$ cat src/rtl/rr_channel_mux.sv
`default_nettype none
// ============================================================================
//  Module   : rr_channel_mux
//  Purpose  : Registered N:1 channel multiplexer with a round-robin arbiter and
//             valid/ready handshakes on every input channel and on the output.
//             Define RR_MUX_LOCK_EN to keep a granted channel on the output
//             until the beat carrying in_last=1 has been accepted.
//  Revision : 1.0 - initial release
// ============================================================================
module rr_channel_mux #(
   parameter int WIDTH    = 32,
   parameter int CHANNELS = 32,
   parameter int SEL_W    = $clog2(CHANNELS)
) (
   input  logic                      clk,
   input  logic                      reset,
   input  logic [CHANNELS-1:0]       in_valid,
   input  logic [CHANNELS*WIDTH-1:0] in_data,
   input  logic [CHANNELS-1:0]       in_last,
   output logic [CHANNELS-1:0]       in_ready,
   output logic                      out_valid,
   output logic [WIDTH-1:0]          out_data,
   output logic [SEL_W-1:0]          out_sel,
   output logic                      out_last,
   input  logic                      out_ready
);

   // Output register and round-robin pointer
   logic                r_out_valid;
   logic [WIDTH-1:0]    r_out_data;
   logic [SEL_W-1:0]    r_out_sel;
   logic                r_out_last;
   logic [SEL_W-1:0]    r_ptr;

   // Arbitration and datapath wires
   logic                w_load;
   logic [CHANNELS-1:0] w_req;
   logic [CHANNELS-1:0] w_mask;
   logic [CHANNELS-1:0] w_req_hi;
   logic                w_hi_any;
   logic [SEL_W-1:0]    w_hi_idx;
   logic [SEL_W-1:0]    w_lo_idx;
   logic                w_grant_any;
   logic [SEL_W-1:0]    w_grant_idx;
   logic [CHANNELS-1:0] w_grant_oh;
   logic                w_xfer;
   logic [WIDTH-1:0]    w_sel_data;
   logic                w_sel_last;
   logic [SEL_W-1:0]    w_next_ptr;
   logic                w_ptr_adv;

   // The output register can take a new beat when empty or being emptied
   assign w_load = !r_out_valid || out_ready;

`ifdef RR_MUX_LOCK_EN
   typedef enum logic [0:0] {
      ST_IDLE   = 1'b0,
      ST_LOCKED = 1'b1
   } state_t;

   state_t           r_state;
   state_t           w_state_nxt;
   logic [SEL_W-1:0] r_lock_ch;
   logic [SEL_W-1:0] w_lock_ch_nxt;

   // While locked only the owning channel is eligible, whether or not it is valid
   always_comb begin
      if (r_state == ST_LOCKED) begin
         w_req = in_valid & (CHANNELS'(1) << r_lock_ch);
      end else begin
         w_req = in_valid;
      end
   end

   // Lock state register
   always_ff @(posedge clk) begin
      if (reset) begin
         r_state   <= ST_IDLE;
         r_lock_ch <= '0;
      end else begin
         r_state   <= w_state_nxt;
         r_lock_ch <= w_lock_ch_nxt;
      end
   end

   // Lock next-state: a non-last beat holds the channel, a last beat releases it
   always_comb begin
      w_state_nxt   = r_state;
      w_lock_ch_nxt = r_lock_ch;
      w_ptr_adv     = 1'b0;
      if (w_xfer) begin
         if (!w_sel_last) begin
            w_state_nxt   = ST_LOCKED;
            w_lock_ch_nxt = w_grant_idx;
         end else begin
            w_state_nxt   = ST_IDLE;
            w_ptr_adv     = 1'b1;
         end
      end
   end
`else
   // Per-beat arbitration: every valid channel competes every cycle
   assign w_req     = in_valid;
   assign w_ptr_adv = w_xfer;
`endif

   // Channels at or above the pointer take priority over the wrapped-around ones
   always_comb begin
      w_mask = '0;
      for (int c = 0; c < CHANNELS; c++) begin
         w_mask[c] = (c >= int'(r_ptr));
      end
   end

   assign w_req_hi    = w_req & w_mask;
   assign w_hi_any    = |w_req_hi;
   assign w_grant_any = |w_req;

   // Lowest-index requester in the upper window and in the full vector
   always_comb begin
      w_hi_idx = '0;
      w_lo_idx = '0;
      for (int c = CHANNELS - 1; c >= 0; c--) begin
         if (w_req_hi[c]) begin
            w_hi_idx = SEL_W'(c);
         end
         if (w_req[c]) begin
            w_lo_idx = SEL_W'(c);
         end
      end
   end

   assign w_grant_idx = w_hi_any ? w_hi_idx : w_lo_idx;
   assign w_grant_oh  = w_grant_any ? (CHANNELS'(1) << w_grant_idx) : '0;
   assign w_xfer      = w_load && w_grant_any;
   assign w_sel_last  = |(in_last & w_grant_oh);

   // Grant is gated off during reset so no producer sees a phantom accept
   assign in_ready = (w_xfer && !reset) ? w_grant_oh : '0;

   // One-hot data mux driven by the grant vector
   always_comb begin
      w_sel_data = '0;
      for (int c = 0; c < CHANNELS; c++) begin
         if (w_grant_oh[c]) begin
            w_sel_data = in_data[c*WIDTH +: WIDTH];
         end
      end
   end

   // Pointer moves just past the served channel, wrapping for any channel count
   assign w_next_ptr = (w_grant_idx == SEL_W'(CHANNELS - 1)) ? '0 : (w_grant_idx + SEL_W'(1));

   // Round-robin pointer register
   always_ff @(posedge clk) begin
      if (reset) begin
         r_ptr <= '0;
      end else if (w_ptr_adv) begin
         r_ptr <= w_next_ptr;
      end
   end

   // Output register: load on transfer, drop valid when drained, hold on stall
   always_ff @(posedge clk) begin
      if (reset) begin
         r_out_valid <= 1'b0;
         r_out_data  <= '0;
         r_out_sel   <= '0;
         r_out_last  <= 1'b0;
      end else if (w_load) begin
         if (w_grant_any) begin
            r_out_valid <= 1'b1;
            r_out_data  <= w_sel_data;
            r_out_sel   <= w_grant_idx;
            r_out_last  <= w_sel_last;
         end else begin
            r_out_valid <= 1'b0;
         end
      end
   end

   assign out_valid = r_out_valid;
   assign out_data  = r_out_data;
   assign out_sel   = r_out_sel;
   assign out_last  = r_out_last;

endmodule
`default_nettype wire

$ cat config.mk
export PLATFORM = asap7
export DESIGN_NAME = rr_channel_mux
export DESIGN_NICKNAME = d
export VERILOG_FILES = /design/src/rtl/rr_channel_mux.sv
export SDC_FILE = /design/constraint.sdc
export NUM_CORES = 1
export LEC_CHECK = 0
export BUFFER_PORTS_ARGS = -buffer_cell BUFx2_ASAP7_75t_R
export CAP_MARGIN = 20
export CORE_AREA = 1 1 38.6 38.8
export CORNER = TC
export CTS_CLUSTER_SIZE = 10
export DETAILED_ROUTE_END_ITERATION = 6
export DIE_AREA = 0 0 39.6 39.8
export PLACE_DENSITY_LB_ADDON = 0.25
export REMOVE_ABC_BUFFERS = 1
export SLEW_MARGIN = 20
export SYNTH_ARGS = -nofsm -noshare
export SYNTH_HDL_FRONTEND = slang
export SYNTH_SLANG_ARGS = --single-unit
$ cat constraint.sdc
# times in ps, capacitances in fF
create_clock -name clk -period 850 [get_ports clk]
set_input_delay 85 -clock clk [delete_from_list [all_inputs] [get_ports clk]]
set_output_delay 85 -clock clk [all_outputs]
set_load 2 [all_outputs]
==> results.py, run 1 <==
metrics = {
    "status": {
        "status": "finished clean",
    },
    "placement": {
        "placed_area_um2": 265,
        "dp_hpwl_um": 17400,
        "port_buffers": 1161,
        "place.gp.congestion": 0.667,
        "dpl_worst_slack_ps": 19.3,
    },
    "worst_setup_path": {
        "path_depth": 17,
        "startpoint_type": "register",
        "path_class": "reg2reg",
        "crit_start": "r_ptr[4]$_SDFFE_PP0P_",
        "crit_path_max_fanout": 40,
        "endpoint_kind": "register",
        "critPathRequiredTime_ps": 903,
        "crit_chain": "BUFx6f, OR4x1, OA211x2, OR5x1, OR4x1, AOI211x1, OAI21x1, OA21x2, NAND2x1, BUFx6f, NAND2x1, OA22x2, OA211x2, OA21x2, OR3x1, AO221x1, OA211x2",
        "r2r-start": "r_ptr[4]$_SDFFE_PP0P_",
        "path_buf_inv": 2,
        "slowest_delay_ps": 80,
        "worst_path_most_repeated_cell": "OA211x2",
        "crit_path_end": "out_data[6]$_SDFFE_PP0P_",
        "r2r-end": "out_data[6]$_SDFFE_PP0P_",
        "crit_family": "compound AO/OA/AOI/OAI gates",
        "slowest_stage": "NAND2x1",
        "worst-r2r-cell-count": 17,
        "cp.arrival_ps": 880,
        "r2r_slack_ps": 23,
    },
    "floorplanning": {
        "core-area_um2": 1410,
        "rows": 139,
        "fp.dieArea_um2": 1580,
        "start_util_pct": 12.1,
        "die_x_um": 39.6,
        "ioPinCount": 1162,
        "die_h_um": 39.8,
    },
    "cts": {
        "clkTransAtPathRegs_ps": 27,
        "cts_buffers": 5,
        "cts_sinks": 44,
        "ctsHoldBuffers": 0,
        "htreeDepth": 2,
        "cts_tree": "built",
        "cts_root_buf": "BUFx8",
        "clock_latency_ps": 59,
        "cts_buffer_depth": 2,
    },
    "sta": {
        "setup_viol": 0,
        "hold_violations": 0,
        "rsz0062_at_grt": "false",
        "fmax_ghz": 1.21,
        "drv_slew": 0,
        "hold_ws_ps": 56.5,
        "fin_skew_ps": 5.55,
        "period_minus_slack_ps": 827,
        "slew_headroom_pct": 39.0,
        "worstMarginPinSlew_ps": 195,
        "layout_setup_ws_ps": 23.0,
        "fin_crit_sh_pct": 97.3,
    },
    "synth": {
        "synth_top_cell_area_share_pct": 12.5,
        "yosysTopAreaCell": "AO221x1",
        "synthTopCellsByArea": "AO221x1, AO21x1, AO32x1",
        "syn_inst": 1545,
        "async_flop_share_pct": 0,
        "avgSynthCellArea_um2": 0.110,
        "ys_warn_count": 1,
        "synth-main-ff-cell": "DFFHQNx1",
        "netlist_area_um2": 170,
        "synth_cell_types": 43,
        "synth_seq_area_share_pct": 7.54,
        "ys_seq_elements": 44,
    },
    "drt": {
        "routed_wl_um": 20300,
        "drc_errors": 0,
        "drt-pass1-iter-count": 5,
        "vias": 27900,
        "ant_nets": 0,
        "avgRoutedWirePerCell_um": 6.70,
        "viasPerCell": 9.22,
        "drt_iter0_markers": 1020,
    },
    "pwr": {
        "p_leak_uw": 0.262,
        "ir_worst_vdd_mv": 1.55,
        "power_density_nw_per_um2": 4480,
    },
    "layout": {
        "drive_gt1_share_pct": 64.3,
        "antennaDiodeCount": 0,
        "fin_nets": 3766,
        "syn_to_final_growth_pct": 56.5,
        "final_area_um2": 266,
    },
    "grt": {
        "grt_pass1_wl_um": 24400,
        "grt_pass1_vias": 23500,
        "grt-ovfl-total": 0,
        "grt_max_degree": 44,
        "grt.total_usage_pct": 14.5,
    },
    "run": {
        "drv_cap": 0,
    },
    "min_path": {
        "hold_path.class": "in2reg",
    },
}
==> cell type report <==
class                           instances  area (µm²)
Clock buffer                            6       0.991
Inverter                               83        3.65
Tap cell                              348        10.1
Timing Repair Buffer                 1282        97.0
Fill cell                            6568        1140
Sequential cell                        44        12.8
Clock inverter                          2       0.175
Multi-Input combinational cell       1259         142
==> power breakdown <==
part,switching [µW],internal (µW)
registers,9.94,103
logic,542,482
clock network,31.0,23.6
==> placed cells by master (no fill, tap or decap), types with 11 or more instances in the layout <==
cell type,count
BUFx2,1161
AO21x1,182
AO221x1,146
AO32x1,119
BUFx3,94
OA21x2,92
INVx1,82
OR3x1,77
AND3x1,71
AO222x2,70
AND2x2,69
OA211x2,67
OR4x1,57
NAND2x1,56
OR2x2,50
OA22x2,44
DFFHQNx1,44
BUFx6f,24
AO22x1,21
AOI21x1,20
NOR2x1,20
AND4x1,16
AND3x2,12
OR5x1,11
==> synthesized netlist by cell type (3+ instances only) <==
library cell and number:
OA222x2 5, NAND3x1 3, AOI22x1 5, AOI211x1 7, OA22x2 44, AO222x2 70, OR2x2 50, OR5x1 11
AND3x1 73, BUFx6f 4, AO31x2 3, OA211x2 67, OR4x1 57, OAI22x1 3, BUFx4f 4, AND2x2 69
DFFHQNx1 44, AND3x2 10, NOR2x1 20, OA21x2 92, AO32x1 119, INVx1 83, NAND2x1 56, AO21x1 183
BUFx2 140, AND4x1 16, AOI21x1 20, BUFx3 11, AO22x1 21, OA31x2 6, AO221x1 146, OR3x1 77
OAI21x1 9
==> cell families (layout without fill, tap and decap cells) <==
group | after synthesis | in the layout | share of synthesized area, %
xor+xnor | 3 | 3 | 0.283
compound gates | 807 | 807 | 58.6
flops | 44 | 44 | 7.54
buf+inv | 242 | 1373 | 9.31
simple gates | 449 | 449 | 24.3
==> through the flow <==
stage,power (µW),setup TNS [ps],utilization (%),std cells
2_1_floorplan,703,-1742,-,1386
3_3_place_gp,1150,0,18.8,3014
3_5_place_dp,1150,0,18.8,3014
4_1_cts,1210,0,18.9,3022
5_1_grt,1240,0,18.9,3024
6_report,1190,0,18.9,3024
==> worst register-to-register path, stage by stage, from the launching register on <==
cell and delay [ps]:
DFFHQNx1 56, BUFx6f 31, OR4x1 60, OA211x2 44, OR5x1 61, OR4x1 57
AOI211x1 30, OAI21x1 31, OA21x2 40, NAND2x1 33, BUFx6f 31, NAND2x1 141
OA22x2 51, OA211x2 39, OA21x2 19, OR3x1 32, AO221x1 30, OA211x2 35
==> sequential cells by signal, indices dropped and copies added, names as in the netlist <==
name	cells
out_last	1
out_sel	5
out_data	32
r_ptr	5
out_valid	1
==> timing repair <==
item	CTS	global route
hold endpoints to repair	0	0
gates resized for setup	0	2
endpoints found under the setup margin	0	2
setup buffers	0	0
==> how the worst min path moves through the flow <==
stage	startpoint	to	slack, ps	cells past startpoint
5_1_grt	out_ready	out_valid$_SDFFE_PP0P_	52	3
3_5_place_dp	out_sel[0]$_SDFFE_PP0P_	out_sel[0]$_SDFFE_PP0P_	66	2
2_1_floorplan	out_sel[0]$_SDFFE_PP0P_	out_sel[0]$_SDFFE_PP0P_	64	2
6_report	out_ready	out_valid$_SDFFE_PP0P_	56	3
4_1_cts	out_ready	out_valid$_SDFFE_PP0P_	50	3
3_3_place_gp	out_sel[0]$_SDFFE_PP0P_	out_sel[0]$_SDFFE_PP0P_	67	2
==> metal layers <==
layer / GRT usage, % / routed length, µm
M2: 29.0 / 7020
M3: 26.5 / 8450
M4: 9.29 / 3050
M5: 6.80 / 1720
M6: 0.0582 / 10
M7: 0 / 4
Note: power is estimated with default switching activity, not from simulation.
==> run 2: changes to the inputs <==
--- a/config.mk
+++ b/config.mk
@@ -5,13 +5,14 @@
 export SDC_FILE = /design/constraint.sdc
 export NUM_CORES = 1
 export LEC_CHECK = 0
+export ABC_AREA = 1
 export BUFFER_PORTS_ARGS = -buffer_cell BUFx2_ASAP7_75t_R
 export CAP_MARGIN = 20
-export CORE_AREA = 1 1 38.6 38.8
+export CORE_AREA = 1 1 38.9 39.1
 export CORNER = TC
 export CTS_CLUSTER_SIZE = 10
 export DETAILED_ROUTE_END_ITERATION = 6
-export DIE_AREA = 0 0 39.6 39.8
+export DIE_AREA = 0 0 39.9 40.1
 export PLACE_DENSITY_LB_ADDON = 0.25
 export REMOVE_ABC_BUFFERS = 1
 export SLEW_MARGIN = 20
==> run 2 against run 1 <==
  * Synthesized cell count rose by 20%
  * Maximum frequency up 0.14%
  * Sequential share of layout area down 0.35 points
  * Critical path depth increased by 10
==> results.py, run 2 <==
metrics = {
    "floorplanning": {
        "die_x_um": 39.9,
        "die_h_um": 40.1,
        "ioPinCount": 1162,
        "start_util_pct": 13.4,
        "core-area_um2": 1430,
        "rows": 140,
        "fp.dieArea_um2": 1600,
    },
    "drt": {
        "viasPerCell": 8.24,
        "vias": 27500,
        "drt-pass1-iter-count": 6,
        "ant_nets": 0,
        "drc_errors": 0,
        "avgRoutedWirePerCell_um": 5.84,
        "drt_iter0_markers": 490,
        "routed_wl_um": 19500,
    },
    "worst_setup_path": {
        "endpoint_kind": "register",
        "critPathRequiredTime_ps": 903,
        "startpoint_type": "register",
        "crit_path_max_fanout": 16,
        "r2r_slack_ps": 24,
        "cp.arrival_ps": 879,
        "path_class": "reg2reg",
    },
    "cts": {
        "htreeDepth": 2,
        "cts_root_buf": "BUFx8",
        "cts_sinks": 44,
        "cts_tree": "built",
        "clock_latency_ps": 56,
        "ctsHoldBuffers": 0,
        "cts_buffer_depth": 2,
        "clkTransAtPathRegs_ps": 29,
        "cts_buffers": 5,
    },
    "sta": {
        "slew_headroom_pct": 35.7,
        "fin_crit_sh_pct": 97.2,
        "rsz0062_at_grt": "true",
        "hold_violations": 0,
        "period_minus_slack_ps": 826,
        "worstMarginPinSlew_ps": 206,
        "setup_viol": 0,
        "fmax_ghz": 1.21,
        "fin_skew_ps": 3.52,
        "drv_slew": 0,
    },
    "grt": {
        "grt_max_degree": 53,
        "grt_pass1_vias": 24800,
        "busiest_layer": "M2",
        "grtUsagem3_pct": 25.6,
        "grt.total_usage_pct": 13.9,
        "grt_use_m2_pct": 27.1,
        "grt_pass1_wl_um": 24100,
        "grt-ovfl-total": 0,
        "grt_use_m4_pct": 9.26,
    },
    "status": {
        "status": "finished clean",
    },
    "layout": {
        "largest_reg_flops": 32,
        "drive_gt1_share_pct": 48.9,
        "final_common_cell": "BUFx2",
        "fin_nets": 4079,
        "antennaDiodeCount": 0,
        "syn_to_final_growth_pct": 49.8,
        "fill_cells": 6934,
        "post-route-util_pct": 20.1,
        "final_cells": 3340,
        "final_cell_mix": "BUFx2, NAND2x1, INVx1",
    },
    "synth": {
        "synth_seq_area_share_pct": 6.68,
        "synth-main-ff-cell": "DFFHQNx1",
        "syn_inst": 1857,
        "synthTopCellsByArea": "NAND2x1, AOI21x1, DFFHQNx1",
        "ys_warn_count": 1,
        "synth_common_cells": "NAND2x1, INVx1, AOI21x1, AO21x1, AND3x1",
        "synth_cell_types": 47,
        "async_flop_share_pct": 0,
        "netlist_area_um2": 192,
        "ys_seq_elements": 44,
        "synth_top_cell_area_share_pct": 14.8,
        "yosysTopAreaCell": "NAND2x1",
        "avgSynthCellArea_um2": 0.103,
        "synth_most_common_cell": "NAND2x1",
    },
    "pwr": {
        "swShare_pct": 53.4,
        "p_leak_uw": 0.277,
        "switchingPower_uw": 584,
        "internal-power_uw": 508,
        "ir_worst_vdd_mv": 1.46,
        "clkPwrFrac_pct": 4.9,
        "power_density_nw_per_um2": 3800,
        "pwr-share-seq_pct": 10.7,
        "comb_power_share_pct": 84.4,
        "power.total_uw": 1090,
    },
    "placement": {
        "dp.cells": 3331,
        "port_buffers": 1161,
        "dp_hpwl_um": 16800,
        "place.gp.congestion": 0.658,
    },
    "min_path": {
        "hold_path.class": "in2reg",
    },
    "run": {
        "drv_cap": 0,
    },
}
-- run 2: changes by cell type in the layout (fill, tap and decap cells not counted), sizes merged, moves of 60 or more --
cell   before  now
INV        85  170
NOR2       20  112
OA211      67    7
NAND2      56  328
AO221     146   33
AO222      70    0
AOI21      20  146
OAI21       9   89
-- run 2: critical path: stages (launching register included) --
cell	delay [ps]
DFFHQNx1	65
BUFx4f	37
INVx3	21
AO21x1	23
AOI21x1	19
INVx1	22
AND3x1	27
AND4x1	28
AND5x1	44
AND2x2	32
NOR2x1	18
AND3x1	22
AO21x1	36
INVx3	43
NOR2x1	27
AND2x2	40
BUFx3	41
AO21x1	30
OR4x1	48
OAI22x1	25
NAND3x1	15
AOI21x1	16
OAI21x1	23
AOI21x1	22
AND4x1	33
AOI21x1	11
OAI21x1	19
AOI21x1	12
-- run 2: area by class of cell --
type | count | area [µm²] | area share [%]
Tap cell | 351 | 10.2 | 3.56
Multi-Input combinational cell | 1496 | 159 | 55.3
Clock inverter | 2 | 0.175 | 0.0608
Sequential cell | 44 | 12.9 | 4.47
Inverter | 168 | 7.77 | 2.70
Clock buffer | 6 | 0.991 | 0.345
Timing Repair Buffer | 1273 | 96.5 | 33.5
-- run 2: power groups by stage --
stage	clock network [µW]	logic [µW]	registers, µW
4_1_cts	54.4	935	117
5_1_grt	56.2	967	118
2_1_floorplan	0	529	117
3_5_place_dp	0	933	120
3_3_place_gp	0	932	120
6_report	53.0	922	117
-- run 2: worst paths after layout --
path	start	endpoint	cells after the start
min reg2reg	out_data[25]$_SDFFE_PP0P_	out_data[25]$_SDFFE_PP0P_	1
max reg2reg	r_ptr[4]$_SDFFE_PP0P_	out_data[17]$_SDFFE_PP0P_	27
min	in_data[958]	out_data[30]$_SDFFE_PP0P_	3
max	r_ptr[4]$_SDFFE_PP0P_	out_data[17]$_SDFFE_PP0P_	27
-- run 2: repair_timing --
action,CTS,global route
endpoints found under the setup margin,3,19
setup buffers,0,1
pin swaps,0,0
resized for setup,6,14
-- run 2: per-stage QoR --
| stage | setup WS, ps | hold slack, ps | setup TNS, ps | cell area (µm²) |
|---|---|---|---|---|
| after floorplan | -686 | 57.8 | -26412 | 179 |
| after global placement | 2.79 | 61.5 | 0 | 286 |
| after CTS | 0.0761 | 45.8 | 0 | 287 |
| final | 24.2 | 47.8 | 0 | 288 |
| after global routing | -6.03 | 44.7 | -9.06 | 288 |
| after detailed placement | 4.98 | 61.1 | 0 | 286 |
-- run 2: kinds of logic (layout without fill, tap and decap cells) --
group	Yosys count	after routing	share of synthesized area (%)
and+or+nand+nor	810	810	40.4
AOI/OAI and AO/OA	683	683	41.9
DFF	44	44	6.68
xor gates and xnor gates	3	3	0.251
buffers and inverters	317	1449	10.7
-- run 2: per-layer routing --
layer | routed length (µm) | up-vias
M1 | - | 9089
M2 | 6710 | 14900
M3 | 8260 | 2782
M4 | 2860 | 723
M5 | 1640 | 12
M6 | 36 | 12
M7 | 1 | -
==> run 3: changes to the inputs <==
==> constraint.sdc (replaced) <==
# times in ps, capacitances in fF
create_clock -name clk -period 935 [get_ports clk]
set_input_delay 93.5 -clock clk [delete_from_list [all_inputs] [get_ports clk]]
set_output_delay 93.5 -clock clk [all_outputs]
set_load 2 [all_outputs]
==> run 3 against run 2 <==
  * Clock power rose by 10%
  * Hold slack improved by 12 ps
  * Core utilization fell by 0.32 points
  * Clock skew rose by 1.7 ps
  * Register-to-register slack improved by 17 ps
==> results.py, run 3 (same netlist as run 2, synthesis figures left out) <==
metrics = {
    "status": {
        "status": "finished clean",
    },
    "layout": {
        "final_common_cell": "BUFx2",
        "antennaDiodeCount": 0,
        "largest_reg_flops": 32,
        "drive_gt1_share_pct": 48.1,
        "fill_cells": 6944,
        "final_cell_mix": "BUFx2, NAND2x1, INVx1",
        "syn_to_final_growth_pct": 47.4,
        "fin_nets": 4045,
        "final_area_um2": 283,
    },
    "worst_setup_path": {
        "worst_path_most_repeated_cell": "AO21x1",
        "slowest_delay_ps": 89,
        "startpoint_type": "register",
        "endpoint_kind": "register",
        "path_buf_inv": 4,
        "path_class": "reg2reg",
        "cp.arrival_ps": 943,
        "crit_path_max_fanout": 18,
        "slowest_stage": "DFFHQNx2",
        "crit_family": "simple AND/OR/NAND/NOR gates",
        "critPathRequiredTime_ps": 984,
    },
    "sta": {
        "hold_ws_ps": 59.3,
        "hold_violations": 0,
        "fmax_ghz": 1.12,
        "drv_slew": 0,
        "worstMarginPinSlew_ps": 240,
        "fin_crit_sh_pct": 95.6,
        "slew_headroom_pct": 24.8,
        "setup_viol": 0,
        "rsz0062_at_grt": "false",
        "fin_skew_ps": 5.23,
        "fin_tns_setup_ps": 0,
        "period_minus_slack_ps": 894,
    },
    "min_path": {
        "hold_path.class": "in2reg",
    },
    "grt": {
        "grt_pass1_vias": 24400,
        "busiest_layer": "M2",
        "grt.total_usage_pct": 13.9,
        "grt_pass1_wl_um": 24100,
        "grt_use_m4_pct": 9.41,
        "grt_max_degree": 53,
        "grt_use_m2_pct": 27.9,
        "grtUsagem3_pct": 25.1,
        "grt-ovfl-total": 0,
    },
    "drt": {
        "drc_errors": 0,
        "drt-pass1-iter-count": 5,
        "viasPerCell": 8.26,
        "vias": 27300,
        "routed_wl_um": 19500,
        "ant_nets": 0,
        "avgRoutedWirePerCell_um": 5.91,
        "drt_iter0_markers": 576,
    },
    "cts": {
        "clock_latency_ps": 56,
        "cts_buffer_depth": 2,
        "cts_tree": "built",
        "cts_buffers": 5,
        "cts_sinks": 44,
        "cts_root_buf": "BUFx8",
        "htreeDepth": 2,
        "cts_setup_buffers": 0,
        "clkTransAtPathRegs_ps": 26,
    },
    "placement": {
        "dp_hpwl_um": 16900,
        "place.gp.congestion": 0.653,
        "port_buffers": 1161,
        "placed_area_um2": 281,
    },
    "run": {
        "drv_cap": 0,
    },
    "floorplanning": {
        "start_util_pct": 13.4,
        "fp.dieArea_um2": 1600,
        "rows": 140,
        "die_h_um": 40.1,
        "ioPinCount": 1162,
        "die_x_um": 39.9,
        "core-area_um2": 1430,
    },
    "pwr": {
        "power_density_nw_per_um2": 3470,
        "p_leak_uw": 0.266,
        "ir_worst_vdd_mv": 1.14,
    },
}
## run 3: cell count changes in the layout (fill, tap and decap cells not counted), sizes merged
| cell | before | now |
|---|---|---|
| BUF | 1279 | 1245 |
## run 3: per-stage QoR
| stage | std cells | util [%] | power, µW | worst slack [ps] |
|---|---|---|---|---|
| global placement | 3298 | 19.7 | 939 | 36.2 |
| finish | 3306 | 19.8 | 981 | 41.2 |
| CTS | 3306 | 19.8 | 998 | 15.0 |
| global route | 3306 | 19.8 | 1030 | 5.94 |
| floorplan | 1708 | - | 587 | -601 |
| detailed placement | 3298 | 19.7 | 939 | 31.6 |
## run 3: timing repair
item	4_1_cts	5_1_grt
gates resized for setup	2	4
gates cloned	0	0
hold buffers	0	0
endpoints found under the setup margin	2	8
## run 3: worst paths after layout
check,start,to,slack (ps),cells after the start
hold / removal,in_data[958],out_data[30]$_SDFFE_PP0P_,59,3
hold reg to reg,out_data[29]$_SDFFE_PP0P_,out_data[29]$_SDFFE_PP0P_,63,1
setup / recovery,r_ptr[3]$_SDFFE_PP0P_,out_data[24]$_SDFFE_PP0P_,41,27
setup reg to reg,r_ptr[3]$_SDFFE_PP0P_,out_data[24]$_SDFFE_PP0P_,41,27
## run 3: area by class of cell
cell class	count	area (µm²)	area share, %
Multi-Input combinational cell	1496	159	56.0
Clock buffer	6	1.31	0.464
Tap cell	351	10.2	3.62
Sequential cell	44	12.9	4.54
Clock inverter	2	0.190	0.0670
Inverter	168	7.73	2.73
Timing Repair Buffer	1239	92.1	32.5
## run 3: worst register-to-register path, delay by kind of cell, from the launching register on
kind | cells | stage delay, ps
AOI/OAI and AO/OA | 13 | 321
buffers and inverters | 4 | 143
DFF | 1 | 89
and+or+nand+nor | 10 | 334
## run 3: report_power, final
part           switching (µW)  leakage, µW  internal, µW
Combinational             476        0.254           337
Sequential               17.8       0.0101          91.6
Clock                    28.1      0.00214          30.3
## run 3: layer usage
metal / routed length [µm] / share of wire (%) / up-vias
M1: - / - / 9021
M2: 6890 / 35 / 14700
M3: 8120 / 42 / 2860
M4: 2930 / 15 / 728
M5: 1580 / 8.1 / 8
M6: 13 / 0.067 / 8
M7: 0 / 0 / -
